The PDK used here is ASAP7 with modified .lib files: the timing, capacitance and power values were changed, while the .lef, .gds and wire RC files are unchanged. All results below are for the modified .lib, and differ from what the original PDK gives.

### src/rtl/saida_display_bcd.sv
// Output stage: converts the captured ALU result to signed decimal and drives
// four active-low 7-segment displays through a sequential double-dabble engine.
module saida_display_bcd #(
  parameter int MAG_W = 14
) (
  input  logic        clock,
  input  logic        reset_n,
  input  logic        out_valid,
  input  logic [31:0] result_ULA,
  output logic [6:0]  Display1,
  output logic [6:0]  Display2,
  output logic [6:0]  Display3,
  output logic [6:0]  Display4,
  output logic        busy,
  output logic        overflow
);

  localparam int BCD_W = 16;
  localparam int SH_W  = BCD_W + MAG_W;
  localparam logic [3:0] CNT_LOAD = 4'(MAG_W);

  localparam logic [6:0] SEG_BLANK = 7'b1111111;
  localparam logic [6:0] SEG_MINUS = 7'b0111111;
  localparam logic [6:0] SEG_E     = 7'b0000110;
  localparam logic [6:0] SEG_ZERO  = 7'b1000000;

  typedef enum logic [1:0] {
    IDLE    = 2'd0,
    CONVERT = 2'd1,
    DONE    = 2'd2
  } state_t;

  state_t            state_r;
  logic [SH_W-1:0]   shiftReg_r;
  logic [3:0]        bitCnt_r;
  logic              sign_r;
  logic              ovf_r;
  logic [31:0]       pending_r;
  logic              pendValid_r;

  logic [31:0]       capSrc_s;
  logic [31:0]       capMag_s;
  logic              capOvf_s;
  logic [SH_W-1:0]   capLoad_s;
  logic [BCD_W-1:0]  bcdAdj_s;
  logic [SH_W-1:0]   shiftNext_s;
  logic [3:0]        dig0_s, dig1_s, dig2_s, dig3_s;
  logic [6:0]        disp1Next_s, disp2Next_s, disp3Next_s, disp4Next_s;

  function automatic logic [6:0] segOf(input logic [3:0] digit);
    logic [6:0] seg;
    case (digit)
      4'd0:    seg = 7'b1000000;
      4'd1:    seg = 7'b1111001;
      4'd2:    seg = 7'b0100100;
      4'd3:    seg = 7'b0110000;
      4'd4:    seg = 7'b0011001;
      4'd5:    seg = 7'b0010010;
      4'd6:    seg = 7'b0000010;
      4'd7:    seg = 7'b1111000;
      4'd8:    seg = 7'b0000000;
      4'd9:    seg = 7'b0010000;
      default: seg = 7'b1111111;
    endcase
    return seg;
  endfunction

  function automatic logic [BCD_W-1:0] addThree(input logic [BCD_W-1:0] bcd);
    logic [BCD_W-1:0] res;
    res = bcd;
    for (int i = 0; i < BCD_W / 4; i++) begin
      if (bcd[4*i +: 4] >= 4'd5) begin
        res[4*i +: 4] = bcd[4*i +: 4] + 4'd3;
      end
    end
    return res;
  endfunction

  // Capture source: DONE without a live request restarts from the pending buffer
  always_comb begin
    capSrc_s = result_ULA;
    if ((state_r == DONE) && !out_valid) begin
      capSrc_s = pending_r;
    end else begin
      capSrc_s = result_ULA;
    end
    capMag_s  = capSrc_s[31] ? (32'd0 - capSrc_s) : capSrc_s;
    // Unsigned compare also flags -2^31, whose magnitude stays 0x80000000
    capOvf_s  = capSrc_s[31] ? (capMag_s > 32'd999) : (capMag_s > 32'd9999);
    capLoad_s = {{BCD_W{1'b0}}, capMag_s[MAG_W-1:0]};
  end

  // One double-dabble step: correct every BCD nibble, then shift left
  always_comb begin
    bcdAdj_s    = addThree(shiftReg_r[SH_W-1:MAG_W]);
    shiftNext_s = {bcdAdj_s[BCD_W-2:0], shiftReg_r[MAG_W-1:0], 1'b0};
  end

  assign dig0_s = shiftReg_r[MAG_W +: 4];
  assign dig1_s = shiftReg_r[MAG_W+4 +: 4];
  assign dig2_s = shiftReg_r[MAG_W+8 +: 4];
  assign dig3_s = shiftReg_r[MAG_W+12 +: 4];

  // Display patterns with sign, overflow and leading-zero blanking
  always_comb begin
    disp1Next_s = segOf(dig0_s);
    disp2Next_s = SEG_BLANK;
    disp3Next_s = SEG_BLANK;
    disp4Next_s = SEG_BLANK;
    if (ovf_r) begin
      disp1Next_s = SEG_BLANK;
      disp2Next_s = SEG_BLANK;
      disp3Next_s = SEG_BLANK;
      disp4Next_s = SEG_E;
    end else if (sign_r) begin
      disp4Next_s = SEG_MINUS;
      disp3Next_s = (dig2_s == 4'd0) ? SEG_BLANK : segOf(dig2_s);
      disp2Next_s = ((dig2_s == 4'd0) && (dig1_s == 4'd0)) ? SEG_BLANK : segOf(dig1_s);
    end else begin
      disp4Next_s = (dig3_s == 4'd0) ? SEG_BLANK : segOf(dig3_s);
      disp3Next_s = ((dig3_s == 4'd0) && (dig2_s == 4'd0)) ? SEG_BLANK : segOf(dig2_s);
      disp2Next_s = ((dig3_s == 4'd0) && (dig2_s == 4'd0) && (dig1_s == 4'd0))
                    ? SEG_BLANK : segOf(dig1_s);
    end
  end

  // Conversion FSM with pending buffer and registered outputs
  always_ff @(posedge clock or negedge reset_n) begin
    if (!reset_n) begin
      state_r     <= IDLE;
      shiftReg_r  <= {SH_W{1'b0}};
      bitCnt_r    <= 4'd0;
      sign_r      <= 1'b0;
      ovf_r       <= 1'b0;
      pending_r   <= 32'd0;
      pendValid_r <= 1'b0;
      busy        <= 1'b0;
      overflow    <= 1'b0;
      Display1    <= SEG_ZERO;
      Display2    <= SEG_BLANK;
      Display3    <= SEG_BLANK;
      Display4    <= SEG_BLANK;
    end else begin
      case (state_r)
        IDLE: begin
          if (out_valid) begin
            shiftReg_r <= capLoad_s;
            sign_r     <= capSrc_s[31];
            ovf_r      <= capOvf_s;
            bitCnt_r   <= CNT_LOAD;
            state_r    <= CONVERT;
            busy       <= 1'b1;
          end else begin
            busy       <= 1'b0;
          end
        end
        CONVERT: begin
          shiftReg_r <= shiftNext_s;
          bitCnt_r   <= bitCnt_r - 4'd1;
          if (bitCnt_r == 4'd1) begin
            state_r <= DONE;
          end
          if (out_valid) begin
            pending_r   <= result_ULA;
            pendValid_r <= 1'b1;
          end
        end
        DONE: begin
          Display1 <= disp1Next_s;
          Display2 <= disp2Next_s;
          Display3 <= disp3Next_s;
          Display4 <= disp4Next_s;
          overflow <= ovf_r;
          // A live request wins over, and discards, the pending value
          if (out_valid || pendValid_r) begin
            shiftReg_r  <= capLoad_s;
            sign_r      <= capSrc_s[31];
            ovf_r       <= capOvf_s;
            bitCnt_r    <= CNT_LOAD;
            pendValid_r <= 1'b0;
            state_r     <= CONVERT;
            busy        <= 1'b1;
          end else begin
            state_r     <= IDLE;
            busy        <= 1'b0;
          end
        end
        default: begin
          state_r     <= IDLE;
          pendValid_r <= 1'b0;
          busy        <= 1'b0;
        end
      endcase
    end
  end

endmodule

### config.mk
export PLATFORM = asap7
export DESIGN_NAME = saida_display_bcd
export DESIGN_NICKNAME = d
export VERILOG_FILES = /design/src/rtl/saida_display_bcd.sv
export SDC_FILE = /design/constraint.sdc
export NUM_CORES = 1
export LEC_CHECK = 0
export ABC_AREA = 1
export BUFFER_PORTS_ARGS = -buffer_cell BUFx2_ASAP7_75t_R
export CORE_UTILIZATION = 30
export CORNER = TC
export CTS_BUF_LIST = BUFx16f_ASAP7_75t_R
export CTS_CLUSTER_DIAMETER = 40
export DETAILED_ROUTE_END_ITERATION = 6
export SETUP_SLACK_MARGIN = 20.0
export SLEW_MARGIN = 20
export SYNTH_ARGS = -nofsm -noshare
export SYNTH_HDL_FRONTEND = slang
export SYNTH_SLANG_ARGS = --single-unit
export TC_NLDM_LIB_FILES = /design/modified/asap7sc7p5t_AO_RVT_TT_nldm_211120.lib /design/modified/asap7sc7p5t_INVBUF_RVT_TT_nldm_220122.lib /design/modified/asap7sc7p5t_OA_RVT_TT_nldm_211120.lib /design/modified/asap7sc7p5t_SIMPLE_RVT_TT_nldm_211120.lib /design/modified/asap7sc7p5t_SEQ_RVT_TT_nldm_220123.lib
export TNS_END_PERCENT = 20
### constraint.sdc
# times in ps, capacitances in fF
create_clock -name clock -period 343 [get_ports clock]
set_input_delay 17.15 -clock clock [delete_from_list [all_inputs] [get_ports clock]]
set_output_delay 17.15 -clock clock [all_outputs]
set_load 5 [all_outputs]
### asap7_excerpts/config.mk
# From asap7/config.mk (excerpt)
# A value set with ?= is a default, which the design's own settings replace.
export DONT_USE_CELLS          = *x1p*_ASAP7* *xp*_ASAP7*
export DONT_USE_CELLS          += SDF* ICG*
export MIN_ROUTING_LAYER       ?= M2
export MIN_CLK_ROUTING_LAYER   ?= M4
export MAX_ROUTING_LAYER       ?= M7
### asap7_excerpts/tech.lef
# From asap7/lef/asap7_tech_1x_201209.lef (excerpt)
LAYER M1
  TYPE ROUTING ;
  DIRECTION VERTICAL ;
  PITCH 0.036 ;
  WIDTH 0.018 ;
END M1
LAYER M2
  TYPE ROUTING ;
  DIRECTION HORIZONTAL ;
  WIDTH 0.018 ;
  PITCH 0.045 0.036 ;
END M2
LAYER M3
  TYPE ROUTING ;
  DIRECTION VERTICAL ;
  PITCH 0.036 ;
  WIDTH 0.018 ;
END M3
LAYER M4
  TYPE ROUTING ;
  DIRECTION HORIZONTAL ;
  PITCH 0.048 ;
  WIDTH 0.024 ;
END M4
LAYER M5
  TYPE ROUTING ;
  DIRECTION VERTICAL ;
  PITCH 0.048 ;
  WIDTH 0.024 ;
END M5
LAYER M6
  TYPE ROUTING ;
  DIRECTION HORIZONTAL ;
  PITCH 0.064 ;
  WIDTH 0.032 ;
END M6
LAYER M7
  TYPE ROUTING ;
  DIRECTION VERTICAL ;
  PITCH 0.064 ;
  WIDTH 0.032 ;
  TYPE ROUTING ;
  DIRECTION VERTICAL ;
END M7
# From asap7/lef/asap7sc7p5t_28_R_1x_220121a.lef (excerpt)
SITE asap7sc7p5t
  CLASS CORE ;
  SIZE 0.054 BY 0.270 ;
END asap7sc7p5t
### asap7_excerpts/setRC.tcl
# From asap7/setRC.tcl (excerpt)
# Resistance in kohm and capacitance in fF, per um of wire. Final timing uses extracted values instead.
set_layer_rc -layer M2 -resistance 4.62311E-02 -capacitance 1.84542E-01
set_layer_rc -layer M3 -resistance 3.63251E-02 -capacitance 1.53955E-01
set_layer_rc -layer M4 -resistance 2.03083E-02 -capacitance 1.89434E-01
set_layer_rc -layer M5 -resistance 1.93005E-02 -capacitance 1.71593E-01
set_layer_rc -layer M6 -resistance 1.18619E-02 -capacitance 1.76146E-01
set_layer_rc -layer M7 -resistance 1.25311E-02 -capacitance 1.47030E-01
set_wire_rc -signal -resistance 3.23151E-02 -capacitance 1.73323E-01
set_wire_rc -clock -resistance 5.13971E-02 -capacitance 1.44549E-01
### asap7_excerpts/modified/cells.lib
/* modified .lib: these are not the original PDK's values */
/* An excerpt, not the whole library; the values are the modified ones that the flow read. It holds,
   for a selection of cell families, the type with the most total area after synthesis of run 1. It
   also covers part of the worst setup path after synthesis of run 1. Some of that path's arcs have
   their delay table, with only the index points near the path's slews and loads. Of an arc's
   conditions, only those that set its delay on the path are kept. The other tables are samples, cut
   to their first index points. All files have the units and conditions of the first. Other cells,
   attributes and tables are omitted. */
/* /design/modified/asap7sc7p5t_AO_RVT_TT_nldm_211120.lib (modified) */
library (asap7sc7p5t_AO_RVT_TT_nldm_211120) {
  delay_model : table_lookup;
  capacitive_load_unit (1,ff);
  leakage_power_unit : "1pW";
  time_unit : "1ps";
  voltage_unit : "1V";
  nom_voltage : 0.7;
  lu_table_template (delay_template_7x7_x1) {
    variable_1 : input_net_transition;
    variable_2 : total_output_net_capacitance;
  }
  power_lut_template (power_template_7x7_x1) {
    variable_1 : input_transition_time;
    variable_2 : total_output_net_capacitance;
  }
  cell (AOI21x1_ASAP7_75t_R) {
    area : 0.11664;
    leakage_power () {
      value : 161.238;
    }
    pin (Y) {
      direction : output;
      function : "(!A1 * !B) + (!A2 * !B)";
      max_capacitance : 23.04;
      timing () {
        related_pin : "B";
        timing_sense : negative_unate;
        timing_type : combinational;
        when : "(A1 * !A2)";
        cell_rise (delay_template_7x7_x1) {
          index_1 ("10, 20");
          index_2 ("1.44, 2.88, 5.76, 11.52");
          values ( \
            "9.55513, 13.2677, 20.5572, 35.0733", \
            "11.65, 15.32, 22.6335, 37.1879" \
          );
        }
      }
      internal_power () {
        related_pin : "B";
        when : "(!A1 * !A2)";
        rise_power (power_template_7x7_x1) {
          index_1 ("5, 10, 20");
          index_2 ("0.36, 0.72, 1.44");
          values ( \
            "0.200389, 0.203507, 0.207312", \
            "0.19585, 0.199729, 0.203237", \
            "0.195644, 0.195595, 0.196813" \
          );
        }
      }
    }
    pin (A1) {
      direction : input;
      capacitance : 1.06802;
      rise_capacitance : 1.05488;
      fall_capacitance : 1.06802;
    }
    pin (A2) {
      direction : input;
      capacitance : 0.924757;
      rise_capacitance : 0.924757;
      fall_capacitance : 0.923966;
    }
    pin (B) {
      direction : input;
      capacitance : 1.089;
      rise_capacitance : 1.089;
      fall_capacitance : 1.0871;
    }
  }
}
/* /design/modified/asap7sc7p5t_INVBUF_RVT_TT_nldm_220122.lib (modified) */
library (asap7sc7p5t_INVBUF_RVT_TT_nldm_211120) {
  lu_table_template (delay_template_7x7_x1) {
    variable_1 : input_net_transition;
    variable_2 : total_output_net_capacitance;
  }
  cell (BUFx2_ASAP7_75t_R) {
    area : 0.0729;
    leakage_power () {
      value : 166.44;
    }
    pin (Y) {
      direction : output;
      function : "A";
      max_capacitance : 92.16;
    }
    pin (A) {
      direction : input;
      capacitance : 0.753333;
      rise_capacitance : 0.753333;
      fall_capacitance : 0.753264;
    }
  }
  cell (BUFx6f_ASAP7_75t_R) {
    area : 0.1458;
    pin (Y) {
      direction : output;
      function : "A";
      max_capacitance : 184.32;
      timing () {
        related_pin : "A";
        timing_sense : positive_unate;
        timing_type : combinational;
        cell_fall (delay_template_7x7_x1) {
          index_1 ("20, 40, 80");
          index_2 ("2.88, 5.76, 11.52");
          values ( \
            "17.6461, 19.4875, 22.6148", \
            "22.6372, 24.5699, 27.8058", \
            "29.5302, 31.634, 35.005" \
          );
        }
      }
    }
    pin (A) {
      direction : input;
      capacitance : 1.69605;
      rise_capacitance : 1.69438;
      fall_capacitance : 1.69605;
    }
  }
  cell (INVx1_ASAP7_75t_R) {
    area : 0.04374;
    leakage_power () {
      value : 58.321;
    }
    pin (Y) {
      direction : output;
      function : "!A";
      max_capacitance : 46.08;
    }
    pin (A) {
      direction : input;
      capacitance : 0.8617;
      rise_capacitance : 0.8617;
      fall_capacitance : 0.861309;
    }
  }
  cell (INVx5_ASAP7_75t_R) {
    area : 0.10206;
    pin (Y) {
      direction : output;
      function : "!A";
      max_capacitance : 184.32;
      timing () {
        related_pin : "A";
        timing_sense : negative_unate;
        timing_type : combinational;
        cell_rise (delay_template_7x7_x1) {
          index_1 ("20, 40, 80, 160");
          index_2 ("5.76, 11.52, 23.04, 46.08");
          values ( \
            "10.3605, 14.2042, 21.1401, 35.2161", \
            "13.995, 19.2058, 27.0121, 41.0335", \
            "18.9944, 26.2447, 36.7488, 52.4984", \
            "25.698, 35.7566, 50.422, 72.0495" \
          );
        }
      }
    }
    pin (A) {
      direction : input;
      capacitance : 4.04141;
      rise_capacitance : 4.04066;
      fall_capacitance : 4.04141;
    }
  }
}
/* /design/modified/asap7sc7p5t_OA_RVT_TT_nldm_211120.lib (modified) */
library (asap7sc7p5t_OA_RVT_TT_nldm_211120) {
  lu_table_template (delay_template_7x7_x1) {
    variable_1 : input_net_transition;
    variable_2 : total_output_net_capacitance;
  }
  cell (OA21x2_ASAP7_75t_R) {
    area : 0.10206;
    leakage_power () {
      value : 177.822;
    }
    pin (Y) {
      direction : output;
      function : "(A1 * B) + (A2 * B)";
      max_capacitance : 92.16;
      timing () {
        related_pin : "B";
        timing_sense : positive_unate;
        timing_type : combinational;
        when : "(A1 * !A2)";
        cell_rise (delay_template_7x7_x1) {
          index_1 ("5, 10");
          index_2 ("1.44, 2.88");
          values ( \
            "16.7805, 19.6123", \
            "17.6666, 20.4971" \
          );
        }
      }
    }
    pin (A1) {
      direction : input;
      capacitance : 0.820932;
      rise_capacitance : 0.809775;
      fall_capacitance : 0.820932;
    }
    pin (A2) {
      direction : input;
      capacitance : 0.865639;
      rise_capacitance : 0.864208;
      fall_capacitance : 0.865639;
    }
    pin (B) {
      direction : input;
      capacitance : 0.847528;
      rise_capacitance : 0.847528;
      fall_capacitance : 0.836364;
    }
  }
}
/* /design/modified/asap7sc7p5t_SIMPLE_RVT_TT_nldm_211120.lib (modified) */
library (asap7sc7p5t_SIMPLE_RVT_TT_nldm_211120) {
  lu_table_template (delay_template_7x7_x1) {
    variable_1 : input_net_transition;
    variable_2 : total_output_net_capacitance;
  }
  power_lut_template (power_template_7x7_x1) {
    variable_1 : input_transition_time;
    variable_2 : total_output_net_capacitance;
  }
  cell (AND2x2_ASAP7_75t_R) {
    area : 0.08748;
    leakage_power () {
      value : 197.718;
    }
    pin (Y) {
      direction : output;
      function : "(A * B)";
      max_capacitance : 92.16;
      timing () {
        related_pin : "B";
        timing_sense : positive_unate;
        timing_type : combinational;
        cell_rise (delay_template_7x7_x1) {
          index_1 ("40, 80");
          index_2 ("1.44, 2.88, 5.76");
          values ( \
            "24.8078, 27.9241, 33.3314", \
            "30.5365, 33.6868, 39.1354" \
          );
        }
      }
    }
    pin (A) {
      direction : input;
      capacitance : 0.68149;
      rise_capacitance : 0.68149;
      fall_capacitance : 0.662845;
    }
    pin (B) {
      direction : input;
      capacitance : 0.742114;
      rise_capacitance : 0.741695;
      fall_capacitance : 0.742114;
    }
  }
  cell (MAJx2_ASAP7_75t_R) {
    area : 0.13122;
    leakage_power () {
      value : 178.943;
    }
    pin (Y) {
      direction : output;
      function : "(A * B) + (A * C) + (B * C)";
      max_capacitance : 92.16;
      timing () {
        related_pin : "A";
        timing_sense : positive_unate;
        timing_type : combinational;
        cell_rise (delay_template_7x7_x1) {
          index_1 ("5, 10");
          index_2 ("1.44, 2.88, 5.76");
          values ( \
            "15.9187, 18.7435, 23.5397", \
            "17.0024, 19.8215, 24.6174" \
          );
        }
      }
    }
    pin (A) {
      direction : input;
      capacitance : 0.663356;
      rise_capacitance : 0.662952;
      fall_capacitance : 0.663356;
    }
    pin (B) {
      direction : input;
      capacitance : 1.25176;
      rise_capacitance : 1.24183;
      fall_capacitance : 1.25176;
    }
    pin (C) {
      direction : input;
      capacitance : 1.0645;
      rise_capacitance : 1.0645;
      fall_capacitance : 1.06358;
    }
  }
  cell (NAND2x1_ASAP7_75t_R) {
    area : 0.08748;
    leakage_power () {
      value : 121.343;
    }
    pin (Y) {
      direction : output;
      function : "(!A) + (!B)";
      max_capacitance : 46.08;
      timing () {
        related_pin : "A";
        timing_sense : negative_unate;
        timing_type : combinational;
        cell_rise (delay_template_7x7_x1) {
          index_1 ("5, 10");
          index_2 ("0.72, 1.44");
          values ( \
            "11.5186, 14.8088", \
            "13.4227, 16.8209" \
          );
        }
      }
    }
    pin (A) {
      direction : input;
      capacitance : 1.20802;
      rise_capacitance : 1.20802;
      fall_capacitance : 1.16384;
    }
    pin (B) {
      direction : input;
      capacitance : 1.2082;
      rise_capacitance : 1.20639;
      fall_capacitance : 1.2082;
    }
  }
  cell (NOR2x1_ASAP7_75t_R) {
    area : 0.08748;
    leakage_power () {
      value : 123.094;
    }
    pin (Y) {
      direction : output;
      function : "(!A * !B)";
      max_capacitance : 46.08;
      timing () {
        related_pin : "B";
        timing_sense : negative_unate;
        timing_type : combinational;
        cell_fall (delay_template_7x7_x1) {
          index_1 ("10, 20");
          index_2 ("0.72, 1.44");
          values ( \
            "7.70176, 9.81044", \
            "9.92979, 12.609" \
          );
        }
      }
      internal_power () {
        related_pin : "B";
        rise_power (power_template_7x7_x1) {
          index_1 ("5, 10");
          index_2 ("0.72, 1.44, 2.88");
          values ( \
            "0.150533, 0.153484, 0.155604", \
            "0.145761, 0.1503, 0.15156" \
          );
        }
      }
    }
    pin (A) {
      direction : input;
      capacitance : 1.34182;
      rise_capacitance : 1.29142;
      fall_capacitance : 1.34182;
    }
    pin (B) {
      direction : input;
      capacitance : 1.36302;
      rise_capacitance : 1.36302;
      fall_capacitance : 1.35971;
    }
  }
  cell (OR4x1_ASAP7_75t_R) {
    area : 0.10206;
    leakage_power () {
      value : 103.927;
    }
    pin (Y) {
      direction : output;
      function : "(A) + (B) + (C) + (D)";
      max_capacitance : 46.08;
      timing () {
        related_pin : "A";
        timing_sense : positive_unate;
        timing_type : combinational;
        cell_rise (delay_template_7x7_x1) {
          index_1 ("5, 10, 20");
          index_2 ("0.72, 1.44, 2.88");
          values ( \
            "14.5762, 17.8872, 24.176", \
            "16.4067, 19.702, 25.9967", \
            "19.5548, 22.852, 29.1549" \
          );
        }
      }
    }
    pin (A) {
      direction : input;
      capacitance : 0.61406;
      rise_capacitance : 0.61406;
      fall_capacitance : 0.610273;
    }
    pin (B) {
      direction : input;
      capacitance : 0.568411;
      rise_capacitance : 0.557306;
      fall_capacitance : 0.568411;
    }
    pin (C) {
      direction : input;
      capacitance : 0.56421;
      rise_capacitance : 0.55314;
      fall_capacitance : 0.56421;
    }
    pin (D) {
      direction : input;
      capacitance : 0.584249;
      rise_capacitance : 0.571436;
      fall_capacitance : 0.584249;
    }
  }
  cell (TIEHIx1_ASAP7_75t_R) {
    area : 0.04374;
    leakage_power () {
      value : 1.18372;
    }
    pin (H) {
      direction : output;
      function : "1";
    }
  }
  cell (XOR2x1_ASAP7_75t_R) {
    area : 0.17496;
    pin (Y) {
      direction : output;
      function : "(A * !B) + (!A * B)";
      max_capacitance : 46.08;
      timing () {
        related_pin : "A";
        timing_sense : positive_unate;
        timing_type : combinational;
        when : "!B";
        cell_rise (delay_template_7x7_x1) {
          index_1 ("10, 20");
          index_2 ("0.72, 1.44, 2.88");
          values ( \
            "11.9066, 13.854, 17.5652", \
            "13.9319, 15.8597, 19.5583" \
          );
        }
      }
    }
    pin (A) {
      direction : input;
      capacitance : 1.57976;
      rise_capacitance : 1.57976;
      fall_capacitance : 1.56289;
    }
    pin (B) {
      direction : input;
      capacitance : 1.58348;
      rise_capacitance : 1.58348;
      fall_capacitance : 1.54003;
    }
  }
  cell (XOR2x2_ASAP7_75t_R) {
    area : 0.16038;
    leakage_power () {
      value : 313.476;
    }
    pin (Y) {
      direction : output;
      function : "(A * !B) + (!A * B)";
      max_capacitance : 92.16;
    }
    pin (A) {
      direction : input;
      capacitance : 0.95767;
      rise_capacitance : 0.872713;
      fall_capacitance : 0.95767;
    }
    pin (B) {
      direction : input;
      capacitance : 1.01091;
      rise_capacitance : 1.01091;
      fall_capacitance : 1.00291;
    }
  }
}
/* /design/modified/asap7sc7p5t_SEQ_RVT_TT_nldm_220123.lib (modified) */
library (asap7sc7p5t_SEQ_RVT_TT_nldm_220123) {
  lu_table_template (delay_template_7x7) {
    variable_1 : input_net_transition;
    variable_2 : total_output_net_capacitance;
  }
  power_lut_template (passive_power_template_7x1) {
    variable_1 : input_transition_time;
  }
  cell (DFFASRHQNx1_ASAP7_75t_R) {
    area : 0.37908;
    leakage_power () {
      value : 302.983;
    }
    pin (QN) {
      direction : output;
      function : "IQN";
      max_capacitance : 46.08;
      timing () {
        related_pin : "CLK";
        timing_sense : non_unate;
        timing_type : rising_edge;
        cell_fall (delay_template_7x7) {
          index_1 ("5, 10");
          index_2 ("5.76, 11.52, 23.04");
          values ( \
            "52.4194, 66.469, 91.6741", \
            "53.5434, 67.5961, 92.7986" \
          );
        }
      }
    }
    pin (CLK) {
      direction : input;
      capacitance : 0.671204;
      rise_capacitance : 0.671204;
      fall_capacitance : 0.668589;
      internal_power () {
        when : "(!D * !RESETN * !SETN * !QN)";
        rise_power (passive_power_template_7x1) {
          index_1 ("5, 10, 20");
          values ( \
            "0.250993, 0.248262, 0.243674" \
          );
        }
      }
    }
    pin (D) {
      direction : input;
      capacitance : 0.814435;
      rise_capacitance : 0.814435;
      fall_capacitance : 0.810195;
    }
    pin (RESETN) {
      direction : input;
      capacitance : 1.0727;
      rise_capacitance : 1.0727;
      fall_capacitance : 1.06912;
    }
    pin (SETN) {
      direction : input;
      capacitance : 1.5652;
      rise_capacitance : 1.562;
      fall_capacitance : 1.5652;
    }
    ff (IQN,IQNN) {
      clear : "!SETN";
      clocked_on : "CLK";
      next_state : "!D";
      preset : "!RESETN";
    }
  }
}
Results with the modified .lib:
* After elaboration in Yosys (flattened, before gate mapping)
Memories as Yosys holds them, arrays and structs flattened.
Cells that the tools add are included.
** Cells by class
- $add $sub $neg :: 6
- Multiply operators :: 0
- Div/mod/pow operators :: 0
- Order comparisons :: 6
- Equal/unequal tests :: 7
- Shift operators :: 0
- Mux-type cells :: 41
- Bitwise operators :: 1
- Reductions and logical operators :: 17
** Operators with widths (number)
- one-hot mux 30 bit (3 select lines) :: 1
- two-way mux 7 bit :: 12
- two-way mux 32 bit :: 2
- two-way mux 30 bit :: 2
- > comparator 32 x 10 -> 1 bit, second input constant :: 1
- > comparator 32 x 14 -> 1 bit, second input constant :: 1
- subtractor 1 x 32 -> 32 bit, first input constant :: 1
- two-way mux 4 bit :: 5
- >= comparator 4 x 3 -> 1 bit, second input constant :: 4
- adder 4 x 2 -> 4 bit, second input constant :: 3
- zero test 4 bit :: 3
- one-hot mux 4 bit (3 select lines) :: 1
- two-way mux 1 bit :: 10
- AND reduction 3 bit :: 3
- inequality test 2 bit, second input constant :: 3
- one-hot mux 1 bit (3 select lines) :: 2
- one-hot mux 2 bit (3 select lines) :: 1
- equality test 4 x 1 -> 1 bit, second input constant :: 1
- logical AND 1 bit :: 4
- two-way mux 2 bit :: 2
- one-hot mux 1 bit (2 select lines) :: 2
- AND reduction 2 bit :: 2
- subtractor 4 x 1 -> 4 bit, second input constant :: 1
- adder 3 x 2 -> 3 bit, second input constant :: 1
- other kinds (10) :: 10
** Storage, ports and cells
- Bits in registers :: 101
- Bits in latches :: 0
- RAM bits :: 0
- ROM bits :: 672
- Bits of input ports :: 35
- Output and inout port bits :: 30
- Word-level logic and storage cells :: 97
- Memories :: 6
** Memory list
- (no name shown) :: depth 16, bits a word 7, rd ports 1, clocked after memory_dff 0, write ports 0, line 52 : case (digit)
- (no name shown) :: depth 16, bits a word 7, rd ports 1, clocked after memory_dff 0, write ports 0, line 52
- (no name shown) :: depth 16, bits a word 7, rd ports 1, clocked after memory_dff 0, write ports 0, line 52
- (no name shown) :: depth 16, bits a word 7, rd ports 1, clocked after memory_dff 0, write ports 0, line 52
- (no name shown) :: depth 16, bits a word 7, rd ports 1, clocked after memory_dff 0, write ports 0, line 52
- (no name shown) :: depth 16, bits a word 7, rd ports 1, clocked after memory_dff 0, write ports 0, line 52

* Depth between registers and ports, before layout
Gate-level depths: netlist of run 1.
- Depth in word-level cells :: 9
- Depth in mapped cells :: 17
- Depth with buffers taken out :: 16

* Worst setup path after synthesis of run 1
No wires, ideal clock.
- Kind :: flip-flop to flip-flop
- From :: register state_r[0]
- To :: register ovf_r
- Library setup time :: 11.7 ps
- Data arrival time :: 316.1 ps
- Data required time :: 331.3 ps
- Setup slack :: 15.1 ps
- Cell stages (with the launch flop) :: 16
- Buffers on the path :: 1
- Clock period less this slack :: 327.9 ps
- Cell sequence :: DFFASRHQNx1 INVx5 NOR3x2 BUFx6f AO21x2 AOI21x1 AND2x2 AOI21x1 AOI21x1 AND2x4 OA21x2 XOR2x1 NOR2x1 AND2x2 AO31x2 INVx2
** On the way
- Longest elaborated chain between the ends :: 9
- Elaborated cells between the ends (all ways) :: 16
** RTL lines
- from (decl) :: line 33 : state_t state_r;
- from (signal assigned) :: line 130 : state_r <= IDLE;
- from (signal assigned) :: line 151 : state_r <= CONVERT;
- from (signal assigned) :: line 161 : state_r <= DONE;
- equality test 2 bit :: line 82, 144
- logical AND 1 bit :: line 82 : if ((state_r == DONE) && !out_valid) begin
- two-way mux 32 bit :: line 82
- subtractor 1 x 32 -> 32 bit :: line 87 : capMag_s = capSrc_s[31] ? (32'd0 - capSrc_s) : capSrc_s;
- two-way mux 32 bit :: line 87
- > comparator 32 x 14 -> 1 bit or > comparator 32 x 10 -> 1 bit (tied branches) :: line 89 : capOvf_s = capSrc_s[31] ? (capMag_s > 32'd999) : (capMag_s > 32'd9999);
- two-way mux 1 bit :: line 89
- two-way mux 1 bit (on tied branches) :: line 175, 146
- one-hot mux 1 bit (2 select lines) :: line 144 : case (state_r)
- to (signal assigned) :: line 149 : ovf_r <= capOvf_s;
- to (signal assigned) :: line 178 : ovf_r <= capOvf_s;
- to (decl) :: line 37 : logic ovf_r;
Parallel ways exist; a longest one is shown, timed or not. The select of a mux whose other input is x is not followed.
A chain may end at the register's enable or synchronous reset.

* Worst setup path in the final report of run 1
- From :: register state_r[1]
- To :: register ovf_r
The elaborated chain is that of the path after synthesis.

* Cells and area after synthesis of run 1, for the excerpt's cell types
** Cells by type
- DFFASRHQNx1 :: number 101, total area 38.287 um^2
- AOI21x1 :: number 86, total area 10.031 um^2
- NOR2x1 :: number 77, total area 6.736 um^2
- INVx1 :: number 143, total area 6.255 um^2
- AND2x2 :: number 47, total area 4.112 um^2
- NAND2x1 :: number 46, total area 4.024 um^2
- BUFx2 :: number 35, total area 2.552 um^2
- XOR2x2 :: number 15, total area 2.406 um^2
- OA21x2 :: number 23, total area 2.347 um^2
- OR4x1 :: number 4, total area 0.408 um^2
- XOR2x1 :: number 2, total area 0.350 um^2
- BUFx6f :: number 2, total area 0.292 um^2
- MAJx2 :: number 1, total area 0.131 um^2
- INVx5 :: number 1, total area 0.102 um^2
- TIEHIx1 :: number 1, total area 0.044 um^2
- other types (27) :: number 229, total area 25.967 um^2
- total :: number 813, total area 104.043 um^2

* Cell delays on the worst setup path before layout of run 1
No wires, ideal clock.
** Launch
- Kind :: flip-flop to flip-flop
- Clock arrival at the launching flip-flop :: 0.0 ps
** Arc by arc
- DFFASRHQNx1 :: timing arc CLK to QN, transitions rise to fall, input slew 0.0 ps, load capacitance 7.35 fF, arc delay 55.2 ps
- INVx5 :: timing arc A to Y, transitions fall to rise, input slew 43.1 ps, load capacitance 11.61 fF, arc delay 19.8 ps
- NOR3x2 :: timing arc A to Y, transitions rise to fall, input slew 23.1 ps, load capacitance 9.28 fF, arc delay 24.1 ps
- BUFx6f :: timing arc A to Y, transitions fall to fall, input slew 38.0 ps, load capacitance 9.43 fF, arc delay 26.1 ps
- AO21x2 :: timing arc A2 to Y, transitions fall to fall, input slew 13.4 ps, load capacitance 2.91 fF, arc delay 19.2 ps
- AOI21x1 :: timing arc B to Y, transitions fall to rise, input slew 10.6 ps, load capacitance 6.56 fF, arc delay 22.7 ps
- AND2x2 :: timing arc B to Y, transitions rise to rise, input slew 40.7 ps, load capacitance 1.46 fF, arc delay 25.0 ps
- AOI21x1 :: timing arc A2 to Y, transitions rise to fall, input slew 10.9 ps, load capacitance 3.19 fF, arc delay 10.6 ps
- AOI21x1 :: timing arc B to Y, transitions fall to rise, input slew 16.3 ps, load capacitance 4.33 fF, arc delay 18.2 ps
- AND2x4 :: timing arc B to Y, transitions rise to rise, input slew 29.0 ps, load capacitance 2.43 fF, arc delay 21.3 ps
- OA21x2 :: timing arc B to Y, transitions rise to rise, input slew 9.4 ps, load capacitance 1.58 fF, arc delay 17.8 ps
- XOR2x1 :: timing arc A to Y, transitions rise to rise, input slew 10.0 ps, load capacitance 1.36 fF, arc delay 13.7 ps
- NOR2x1 :: timing arc B to Y, transitions rise to fall, input slew 12.8 ps, load capacitance 0.66 fF, arc delay 8.2 ps
- AND2x2 :: timing arc A to Y, transitions fall to fall, input slew 8.6 ps, load capacitance 1.06 fF, arc delay 17.3 ps
- AO31x2 :: timing arc A1 to Y, transitions fall to fall, input slew 7.5 ps, load capacitance 1.66 fF, arc delay 12.6 ps
- INVx2 :: timing arc A to Y, transitions fall to rise, input slew 6.5 ps, load capacitance 0.81 fF, arc delay 4.4 ps
** End of the path
- Data arrival time :: 316.1 ps
- Data required time :: 331.3 ps
- Setup slack :: 15.1 ps

Results with the modified .lib:
==> summary.md, run 1 <==
| Metric | Value |
|---|---|
| Crit Path Category | `reg2reg` |
| Overall Global Routing Usage | `0.0620` |
| CP cell instances | `NOR3x2 -> BUFx16f -> AOI21x1 -> AOI21x1 -> NAND2x1 -> NOR2x1 -> BUFx6f -> AND4x1 -> AOI21x1 -> XOR2x2 -> NOR2x1 -> AND2x2 -> AO31x2 -> INVx2` |
| Ys Warns | `1` |
| Synth cell types | `42` |
| Post-synthesis sequential area ratio | `0.368` |
| Worst reg-to-reg path cell count | `14` |
| Worst skew pair latency | `48 ps` |
| Syn Area/Cell | `0.128 um^2` |
| M4 routed WL | `143 um` |
| Setup TNS Final | `0 ps` |
| Crit path max-delay family | `simple AND/OR/NAND/NOR gates` |
| Iter 0 DRT Violations | `137` |
| First-pass GRT wire length | `3500 um` |
| Initial Util | `0.305` |
| F_max | `3.01 GHz` |
| Hold Path Class | `in2async` |
| #FFs+latches synth | `101` |
| Setup violators final | `0` |
| Leak pwr | `106 nW` |
| Final hold violation count | `0` |
| M3 wire length | `981 um` |
| Final Critical Period | `332 ps` |
| Drt wl/cell | `1.77 um` |
| Critical Path RT | `376 ps` |
| Placer Congestion | `0.546` |
| PD cells | `15600 mW/mm^2` |
| Filler Cell Count | `1702` |
| Gr ovfl total | `0` |
| First drt pass iteration count | `4` |
| Num rows | `68` |
| Clk slew on worst S/H paths | `16 ps` |
| Drt total wl | `2100 um` |
| WHS | `2.92 ps` |
| Skew final | `6.14 ps` |
| Mapped cell area | `104 um^2` |
| Slew margin rel. | `0.606` |
| Outcome | `complete, no violations` |
| CP Capture Type | `register` |
| Detail Placement HPWL | `1560 um` |
| Final Cycle Share | `0.967` |
| CTS buffer count | `9` |
| Post-DRT Antenna Nets | `0` |
| Largest net degree at the start of global routing | `45` |
| CP max stage cell | `DFFASRHQNx1` |
| Max incr delay on CP | `59 ps` |
| Area Growth Syn to Fin | `22.7%` |
| Area of the core | `341 um^2` |
| Setup slack, reg-to-reg | `11 ps` |
| Final Max Tran Viols | `0` |
| Root buffer cell | `BUFx16f` |
| Fin cells | `1190` |
| Chip width | `20.6 um` |
| Mapped Cells | `813` |
| Maximum vdd drop | `4.98 mV` |
| Number of global-route vias before repair | `7077` |
| RSZ-0062 raised after global routing | `true` |
| I/O pin cnt | `65` |
| Max Cap Viol | `0` |
| Levels on crit path | `14` |
| Placed insts | `1096` |
| Share of layout cells above drive strength 1 | `0.298` |
| Slew @ Worst Pin | `126 ps` |
| Die area | `425 um^2` |
| Top_reg_cell synth | `DFFASRHQNx1` |
| Vias per cell | `6.46` |
| Setup crit start kind | `register` |
| Routed length on M2 | `941 um` |
| Crit path max fanout | `7` |
| Final #Nets | `1084` |
| H-tree level count | `3` |
| Die H | `20.6 um` |
| Arrival time at the worst endpoint | `365 ps` |
| Input/output buffers | `64` |
| CP Buf/Inv Count | `3` |
| Worst-case clock buffer depth | `2` |
| Finished Core Util | `0.374` |
| Ys async rst share | `1.00` |
| Sink Count | `101` |
| Most Frequent Cell on Critical Path | `AOI21x1` |
| Ant. Diodes | `0` |
| DRC viols | `0` |
| DR vias | `7684` |
| CTS tree | `done` |
[synth_stat cells (all sizes together) (4+ instances only)]
| cell type | n | area [um^2] |
|---|---|---|
| OA22 | 4 | 0.583 |
| XNOR2 | 5 | 0.802 |
| AND2 | 48 | 4.26 |
| XOR2 | 17 | 2.76 |
| OR3 | 4 | 0.350 |
| AOI221 | 9 | 1.84 |
| AOI211 | 5 | 0.875 |
| BUF | 42 | 3.34 |
| OA21 | 23 | 2.35 |
| INV | 147 | 6.53 |
| NAND2 | 46 | 4.02 |
| OAI21 | 5 | 0.583 |
| OA211 | 7 | 0.816 |
| AND3 | 34 | 2.97 |
| AO32 | 7 | 0.816 |
| OR4 | 4 | 0.408 |
| AOI21 | 86 | 10.0 |
| NOR2 | 78 | 6.88 |
| AOI22 | 20 | 2.92 |
| AO21 | 94 | 8.24 |
| DFFASRHQN | 101 | 38.3 |
| AO31 | 7 | 1.63 |
[stage by stage]
step	instance area, um^2	worst slack [ps]	total power [mW]
floorplan	108	16.0	1.52
global placement	117	7.49	1.64
detailed placement	117	4.32	1.65
CTS	128	17.2	2.01
global route	128	2.74	2.08
finish	128	11.2	1.99
[cells in the final DEF (no fill, tap or decap), drive strengths merged]
cell | synthesis | layout
OR2 | 2 | 2
AO31 | 7 | 7
AO22 | 2 | 2
OR4 | 4 | 4
AOI211 | 5 | 5
NAND2 | 46 | 46
AOI21 | 86 | 86
AO21 | 94 | 94
AND4 | 3 | 3
DFFASRHQN | 101 | 101
CKINVDC | 0 | 2
AO211 | 1 | 1
OR3 | 4 | 4
OAI22 | 3 | 3
NOR3 | 3 | 3
INV | 147 | 151
AND2 | 48 | 48
AND3 | 34 | 34
AOI22 | 20 | 20
OA22 | 4 | 4
AO221 | 3 | 3
OAI21 | 5 | 5
XNOR2 | 5 | 5
NOR2 | 78 | 78
TIEHI | 1 | 101
MAJ | 1 | 1
XOR2 | 17 | 17
AO32 | 7 | 7
AOI221 | 9 | 9
BUF | 42 | 177
AND5 | 1 | 1
OA21 | 23 | 23
OA211 | 7 | 7
[cell type report]
cell class | instances | area [um^2] | area share
multi-input cells | 522 | 56.4 | 0.442
flip-flops and latches | 101 | 38.3 | 0.300
repair buffers | 167 | 13.8 | 0.108
inverters | 147 | 6.55 | 0.0513
tie cells | 101 | 4.42 | 0.0346
well taps | 136 | 3.97 | 0.0311
clock buffers | 10 | 3.21 | 0.0251
clock inverters | 6 | 0.962 | 0.00754
[registers in the layout, summed over array words and instances, names as in the netlist]
signal	flops
sign_r	1
Display4	7
Display2	7
ovf_r	1
pending_r	32
Display1	7
pendValid_r	1
bitCnt_r	4
Display3	7
busy	1
overflow	1
shiftReg_r	30
state_r	2
[report_power, final]
group          internal, mW  switching [mW]  leakage (nW)
sequential            0.521           0.181          17.9
clock                 0.133           0.201          6.93
combinational         0.335           0.623          81.4
[metal layers]
layer  vias to the layer above  part of all wire  track usage
M6                           0                 0            0
M5                           0             0.018       0.0128
M2                        4279              0.45        0.157
M3                         331              0.47        0.117
M7                           -                 0            0
M1                        3041                 -            -
M4                          33             0.068       0.0162
[worst paths after layout]
path | from | endpoint
max in group asynchronous | reset_n | Display4[6]$_DFFE_PN1P_
min in group clock | result_ULA[8] | pending_r[8]$_DFFE_PN0P_
max | state_r[1]$_DFFE_PN0P_ | ovf_r$_DFFE_PN0P_
min | reset_n | pending_r[22]$_DFFE_PN0P_
max reg2reg | state_r[1]$_DFFE_PN0P_ | ovf_r$_DFFE_PN0P_
min reg2reg | Display1[4]$_DFFE_PN0P_ | Display1[4]$_DFFE_PN0P_
[what timing repair did]
| item | 4_1_cts | 5_1_grt |
|---|---|---|
| cloned | 3 | 0 |
| hold endpoints to repair | 54 | 0 |
| gates resized for setup | 19 | 1 |
| setup buffers | 11 | 1 |
| pin swaps | 10 | 3 |
| setup endpoints to repair | 1 | 1 |
| hold buffers | 63 | 0 |
[cells by family after synthesis]
logic type	Yosys count	synth area share
flops	101	0.368
buf+inv	189	0.0949
other cells	1	0.000420
xor+xnor	22	0.0342
fa+ha+maj	1	0.00126
compound gates	276	0.308
simple gates	223	0.193
Note: power is estimated with default switching activity, not from simulation.
==> run 2, diff against run 1 <==
--- a/config.mk
+++ b/config.mk
@@ -5,7 +5,6 @@
 export SDC_FILE = /design/constraint.sdc
 export NUM_CORES = 1
 export LEC_CHECK = 0
-export ABC_AREA = 1
 export BUFFER_PORTS_ARGS = -buffer_cell BUFx2_ASAP7_75t_R
 export CORE_UTILIZATION = 30
 export CORNER = TC
Results with the modified .lib:
==> summary.md, run 2 <==
| Metric | Value |
|---|---|
| Setup violators final | `1 (+1)` |
| Max reg flops | `32 (unchanged)` |
| Worst-case clock buffer depth | `2 (unchanged)` |
| Overall Global Routing Usage | `0.0671 (+0.00516)` |
| Area of the core | `349 um^2 (+2.4%)` |
| Die H | `20.8 um (+0.75%)` |
| XOR/XNOR share of the synthesized area | `0.0425 (+0.00826)` |
| Placer Congestion | `0.582 (+6.5%)` |
| Slew @ Worst Pin | `131 ps (+5.32 ps)` |
| CP Capture Type | `register` |
| Synth cell types | `42 (unchanged)` |
| First-pass GRT wire length | `3790 um (+8.4%)` |
| Chip width | `20.8 um (+0.75%)` |
| PD cells | `12800 mW/mm^2 (-18%)` |
| F_max | `2.83 GHz (-6.3%)` |
| I/O pin cnt | `65 (unchanged)` |
| WHS | `3.19 ps (+0.274 ps)` |
| Final hold violation count | `0 (unchanged)` |
| Drt wl/cell | `2.03 um (+15%)` |
| Initial Util | `0.303 (-0.00205)` |
| Placed insts | `1122 (+2.4%)` |
| Gr ovfl total | `0 (unchanged)` |
| Commonest cells in the netlist | `DFFASRHQNx1, AO21x1, INVx1` |
| Worst skew pair latency | `47 ps (about the same)` |
| Placed cell area | `123 um^2 (+5.6%)` |
| Max Cap Viol | `0 (unchanged)` |
| Ys Warns | `1 (unchanged)` |
| Drt total wl | `2380 um (+13%)` |
| Setup slack, reg-to-reg | `-11 ps (-22 ps)` |
| Post-DRT Antenna Nets | `0 (unchanged)` |
| Hold Path Class | `in2reg` |
| Post-synthesis adder-cell area fraction | `0.00124 (-0.0000207)` |
| Largest net degree at the start of global routing | `46 (+2.2%)` |
| Filler Cell Count | `1672 (-1.8%)` |
| Vias per cell | `6.94 (+7.4%)` |
| Fin cells | `1173 (-1.4%)` |
| RSZ-0062 raised after global routing | `true` |
| Sink Count | `101 (unchanged)` |
| Share of layout cells above drive strength 1 | `0.355 (+0.0567)` |
| Critical Path RT | `383 ps (+7 ps)` |
| Final #Nets | `1065 (-1.8%)` |
| Clk slew on worst S/H paths | `16 ps (about the same)` |
| Power Total | `1.67 mW (-16%)` |
| Ys async rst share | `1.00 (unchanged)` |
| Final Cycle Share | `1.03 (+0.0645)` |
| Input/output buffers | `64 (unchanged)` |
| Commonest non-fill, non-tap cells in the layout | `DFFASRHQNx1, TIEHIx1, BUFx2, AO21x1, BUFx3` |
| Skew final | `5.74 ps (-0.404 ps)` |
| First drt pass iteration count | `4 (unchanged)` |
| Largest area contributor in the netlist | `DFFASRHQNx1` |
| Slew margin rel. | `0.589 (-0.0166)` |
| DRC viols | `0 (unchanged)` |
| Top cell type's share of synthesized area | `0.362 (-0.00604)` |
| Detail Placement HPWL | `1820 um (+17%)` |
| Arrival time at the worst endpoint | `394 ps (+29 ps)` |
| Syn Area/Cell | `0.134 um^2 (+4.4%)` |
| Failing checks | `setup timing` |
| CTS tree | `done` |
| Crit Path Category | `reg2reg` |
| Compound-cell area share of the yosys netlist | `0.298 (-0.00988)` |
| Leading registers by flop count | `pending_r (32), shiftReg_r (30)` |
| Final setup margin | `-10.9 ps (-22.1 ps)` |
| Most common cell in the netlist | `DFFASRHQNx1` |
| Mapped cell area | `106 um^2 (+1.7%)` |
| Final Critical Period | `354 ps (+22.1 ps)` |
| Final Max Tran Viols | `0 (unchanged)` |
| Root buffer cell | `BUFx16f` |
| Outcome | `finished with violations` |
| #FFs+latches synth | `101 (unchanged)` |
| Largest family of logic cells by synthesized area | `compound AO/OA/AOI/OAI gates` |
| Num rows | `69 (+1.5%)` |
| Area Growth Syn to Fin | `23.5%` |
| Largest cells by area after synthesis | `DFFASRHQNx1, AO21x1, OA21x2` |
| H-tree level count | `3 (unchanged)` |
| Setup crit start kind | `register` |
| Number of global-route vias before repair | `7385 (+4.4%)` |
| Maximum vdd drop | `4.40 mV (-12%)` |
| Fraction of the mapped netlist area in simple logic gates | `0.214 (+0.0212)` |
| Iter 0 DRT Violations | `272 (+99%)` |
| Largest Register | `pending_r` |
| Ant. Diodes | `0 (unchanged)` |
| Top_reg_cell synth | `DFFASRHQNx1` |
| DR vias | `8137 (+5.9%)` |
| Post-synthesis sequential area ratio | `0.362 (-0.00604)` |
| Crit path max fanout | `7 (unchanged)` |
| CTS buffer count | `9 (unchanged)` |
| Mapped Cells | `792 (-2.6%)` |
| Final instance area | `131 um^2 (+2.3%)` |
| Die area | `432 um^2 (+1.5%)` |
| Leak pwr | `123 nW (+16%)` |
==> run 2: area by class of cell <==
class	count	area [um^2]	share of cell area
clock buffer	9	2.89	0.0221
clock inverter	7	0.831	0.00636
inverter	82	3.65	0.0279
multi-input combinational	542	59.6	0.457
sequential	101	38.3	0.293
tap	138	4.02	0.0308
tie	101	4.42	0.0338
timing repair buffer	193	16.9	0.129
==> run 2: critical path, cell delays in order (launching register included) <==
cell,delay (ps)
DFFASRHQNx1,50
INVx3,15
OR3x1,44
BUFx6f,26
BUFx12f,17
AO21x2,18
AND3x4,25
AND4x1,16
AO21x1,14
OR5x1,48
OR5x1,48
OA31x2,21
==> run 2: routing by layer <==
metal,global-route usage,share of wire,wire [um]
M2,0.165,0.43,1020
M5,0.0102,0.011,26
M3,0.133,0.49,1160
M4,0.0189,0.069,165
M7,0,0,0
M6,0,0,0
==> run 2: timing repair <==
| action | in CTS | in global routing |
|---|---|---|
| setup buffers | 8 | 0 |
| hold endpoints to repair | 32 | 0 |
| hold buffers | 26 | 0 |
| setup endpoints to repair | 1 | 1 |
| pin swaps | 10 | 0 |
| cloned | 1 | 0 |
| gates resized for setup | 21 | 1 |
==> run 2: kinds of logic (layout without fill, tap and decap cells) <==
group | after synthesis | in the layout
flip-flops | 101 | 101
other | 1 | 101
AND/OR/NAND/NOR | 243 | 243
adder cells (fa/ha/maj) | 1 | 1
AO/OA/AOI/OAI | 270 | 270
XOR/XNOR | 28 | 28
buffers and inverters | 148 | 291
==> run 2: worst paths after layout <==
| check | start | end | cells after the start |
|---|---|---|---|
| setup reg to reg | state_r[0]$_DFFE_PN0P_ | ovf_r$_DFFE_PN0P_ | 11 |
| setup / recovery | state_r[0]$_DFFE_PN0P_ | ovf_r$_DFFE_PN0P_ | 11 |
| hold / removal | result_ULA[30] | pending_r[30]$_DFFE_PN0P_ | 3 |
| max in group asynchronous | reset_n | pending_r[24]$_DFFE_PN0P_ | 3 |
| hold reg to reg | Display3[1]$_DFFE_PN1P_ | Display3[1]$_DFFE_PN1P_ | 1 |
| min in group asynchronous | reset_n | Display1[4]$_DFFE_PN0P_ | 2 |
==> run 2: power breakdown <==
part	total (mW)	leakage, nW	switching, mW	internal, mW
Clock	0.322	6.43	0.201	0.122
Sequential	0.602	19.0	0.161	0.441
Combinational	0.747	97.3	0.467	0.279
Total	1.67	123	0.829	0.842
==> run 2: through the flow <==
stage	setup slack [ps]	setup TNS, ps	utilization
floorplan	-21.8	-21.8	-
global placement	-18.1	-18.1	0.352
detailed placement	-24.1	-24.1	0.352
CTS	-7.11	-7.11	0.374
global route	-20.2	-20.2	0.374
finish	-10.9	-10.9	0.374
==> run 3, diff against run 2 <==
--- a/config.mk
+++ b/config.mk
@@ -5,12 +5,15 @@
 export SDC_FILE = /design/constraint.sdc
 export NUM_CORES = 1
 export LEC_CHECK = 0
+export ABC_CLOCK_PERIOD_IN_PS = 343
 export BUFFER_PORTS_ARGS = -buffer_cell BUFx2_ASAP7_75t_R
+export CORE_MARGIN = 1.2
 export CORE_UTILIZATION = 30
 export CORNER = TC
 export CTS_BUF_LIST = BUFx16f_ASAP7_75t_R
 export CTS_CLUSTER_DIAMETER = 40
 export DETAILED_ROUTE_END_ITERATION = 6
+export PLACE_DENSITY = 0.58
 export SETUP_SLACK_MARGIN = 20.0
 export SLEW_MARGIN = 20
 export SYNTH_ARGS = -nofsm -noshare
Results with the modified .lib:
==> summary.md, run 3 (synthesized netlist as in run 2, its figures left out) <==
| Metric | Value |
|---|---|
| Outcome | `finished with violations` |
| Failing checks | `setup timing` |
| Setup violators final | `1 (unchanged)` |
| Worst skew pair latency | `49 ps (about the same)` |
| M3 wire length | `1130 um (-2.3%)` |
| Die area | `448 um^2 (+3.9%)` |
| Critical Path RT | `386 ps (+2 ps)` |
| Final Critical Period | `350 ps (-4.23 ps)` |
| Routed length on M2 | `1040 um (+1.9%)` |
| Max Cap Viol | `0 (unchanged)` |
| Placer Congestion | `0.582 (about the same)` |
| F_max | `2.86 GHz (+1.2%)` |
| CTS buffer count | `9 (unchanged)` |
| Overall Global Routing Usage | `0.0642 (-0.00298)` |
| Setup crit start kind | `register` |
| Post-DRT Antenna Nets | `0 (unchanged)` |
| I/O pin cnt | `65 (unchanged)` |
| Slew @ Worst Pin | `147 ps (+15.1 ps)` |
| WHS | `3.42 ps (+0.225 ps)` |
| Skew final | `5.91 ps (+0.174 ps)` |
| H-tree level count | `3 (unchanged)` |
| CTS tree | `done` |
| Crit Path Category | `reg2reg` |
| PD cells | `12800 mW/mm^2 (+0.15%)` |
| Root buffer cell | `BUFx16f` |
| Chip width | `21.2 um (+1.9%)` |
| Clk slew on worst S/H paths | `16 ps (about the same)` |
| DRC viols | `0 (unchanged)` |
| Slew margin rel. | `0.542 (-0.0473)` |
| Leading registers by flop count | `pending_r (32), shiftReg_r (30)` |
| Ant. Diodes | `0 (unchanged)` |
| First drt pass iteration count | `4 (unchanged)` |
| Final Max Tran Viols | `0 (unchanged)` |
| Top Layer Used | `M5` |
| Largest net degree at the start of global routing | `40 (-13%)` |
| Worst-case clock buffer depth | `2 (unchanged)` |
| Detail Placement HPWL | `1840 um (+1.1%)` |
| Number of global-route vias before repair | `7514 (+1.7%)` |
| Final Cycle Share | `1.02 (-0.0123)` |
| Gr ovfl total | `0 (unchanged)` |
| Input/output buffers | `64 (unchanged)` |
| M4 routed WL | `154 um (-6.7%)` |
| Final #Nets | `1078 (+1.2%)` |
| First-pass GRT wire length | `3810 um (+0.40%)` |
| Maximum vdd drop | `5.47 mV (+25%)` |
| Vias per cell | `6.93 (about the same)` |
| Final setup margin | `-6.65 ps (+4.23 ps)` |
| Arrival time at the worst endpoint | `392 ps (-2 ps)` |
| Finished Core Util | `0.383 (+0.00906)` |
| Initial Util | `0.308 (+0.00534)` |
| Hold Path Class | `in2reg` |
| Largest Register | `pending_r` |
| Share of layout cells above drive strength 1 | `0.361 (+0.00610)` |
| Drt wl/cell | `2.00 um (-1.1%)` |
| Iter 0 DRT Violations | `239 (-12%)` |
| Final hold violation count | `0 (unchanged)` |
| Area Growth Syn to Fin | `24.3%` |
| Commonest non-fill, non-tap cells in the layout | `DFFASRHQNx1, TIEHIx1, BUFx2, BUFx3, AO21x1` |
| Leak pwr | `124 nW (+0.63%)` |
| Max reg flops | `32 (unchanged)` |
| CP Capture Type | `register` |
| Area of the core | `343 um^2 (-1.7%)` |
| Die H | `21.2 um (+1.9%)` |
| DR vias | `8210 (+0.90%)` |
| Crit path max fanout | `10 (+3)` |
| Sink Count | `101 (unchanged)` |
| Num rows | `68 (-1.4%)` |
| RSZ-0062 raised after global routing | `true` |
| Drt total wl | `2370 um (-0.13%)` |
## run 3: cell count changes in the layout (fill, tap and decap cells not counted), sizes merged
cell and change:
CKINVDC +1, INV -1, BUF +13
## run 3: layout make-up
cell class / count / area (um^2)
fillers: 1676 / 212
multi-input cells: 542 / 59.3
flip-flops and latches: 101 / 38.3
repair buffers: 206 / 17.8
tie cells: 101 / 4.42
well taps: 136 / 3.97
inverters: 82 / 3.63
clock buffers: 9 / 2.89
clock inverters: 7 / 1.11
## run 3: path summary, 6_finish.rpt
kind / startpoint / end / slack, ps / depth (start not counted)
min reg2reg: Display3[0]$_DFFE_PN1P_ / Display3[0]$_DFFE_PN1P_ / 37 / 1
max in group asynchronous: reset_n / pending_r[25]$_DFFE_PN0P_ / 222 / 3
min: result_ULA[11] / pending_r[11]$_DFFE_PN0P_ / 3 / 3
max: state_r[1]$_DFFE_PN0P_ / ovf_r$_DFFE_PN0P_ / -7 / 10
max reg2reg: state_r[1]$_DFFE_PN0P_ / ovf_r$_DFFE_PN0P_ / -7 / 10
min in group asynchronous: reset_n / Display1[4]$_DFFE_PN0P_ / 11 / 2
## run 3: what timing repair did
item,in CTS,in global routing
setup endpoints to repair,1,1
hold buffers,34,0
hold endpoints to repair,32,0
gates resized for setup,10,1
setup buffers,2,0
pin swaps,11,2
cloned,1,0
## run 3: report_power, final
group	leakage, nW	internal [mW]	total [mW]	switching, mW
Sequential	19.0	0.441	0.605	0.163
Clock	6.64	0.124	0.334	0.210
Combinational	97.9	0.282	0.746	0.464
Total	124	0.847	1.68	0.837
## run 3: metrics by stage
stage               power (mW)  instances  area, um^2  setup WS [ps]  setup TNS (ps)
finish                    1.68       1184         131          -6.65           -6.65
global route              1.75       1184         131          -12.2           -12.2
CTS                       1.69       1184         131          -2.97           -2.97
detailed placement        1.35       1131         124          -12.2           -12.2
global placement          1.35       1131         124          -11.0           -11.0
floorplan                 1.24        892         110          -21.8           -21.8
## run 3: worst max-delay path: stages (launching register included)
cell	delay [ps]
DFFASRHQNx1	48
INVx1	18
AND3x2	31
BUFx6f	20
OAI21x1	11
OR4x1	44
OR4x1	42
AO221x1	19
OR5x1	41
OR5x1	47
OA31x2	21
## run 3: layer usage
layer  global-route usage  vias to the layer above
M1                      -                     3205
M2                  0.159                     4642
M3                  0.125                      324
M4                 0.0155                       39
M5                 0.0132                        0
M6                      0                        0
M7                      0                        -
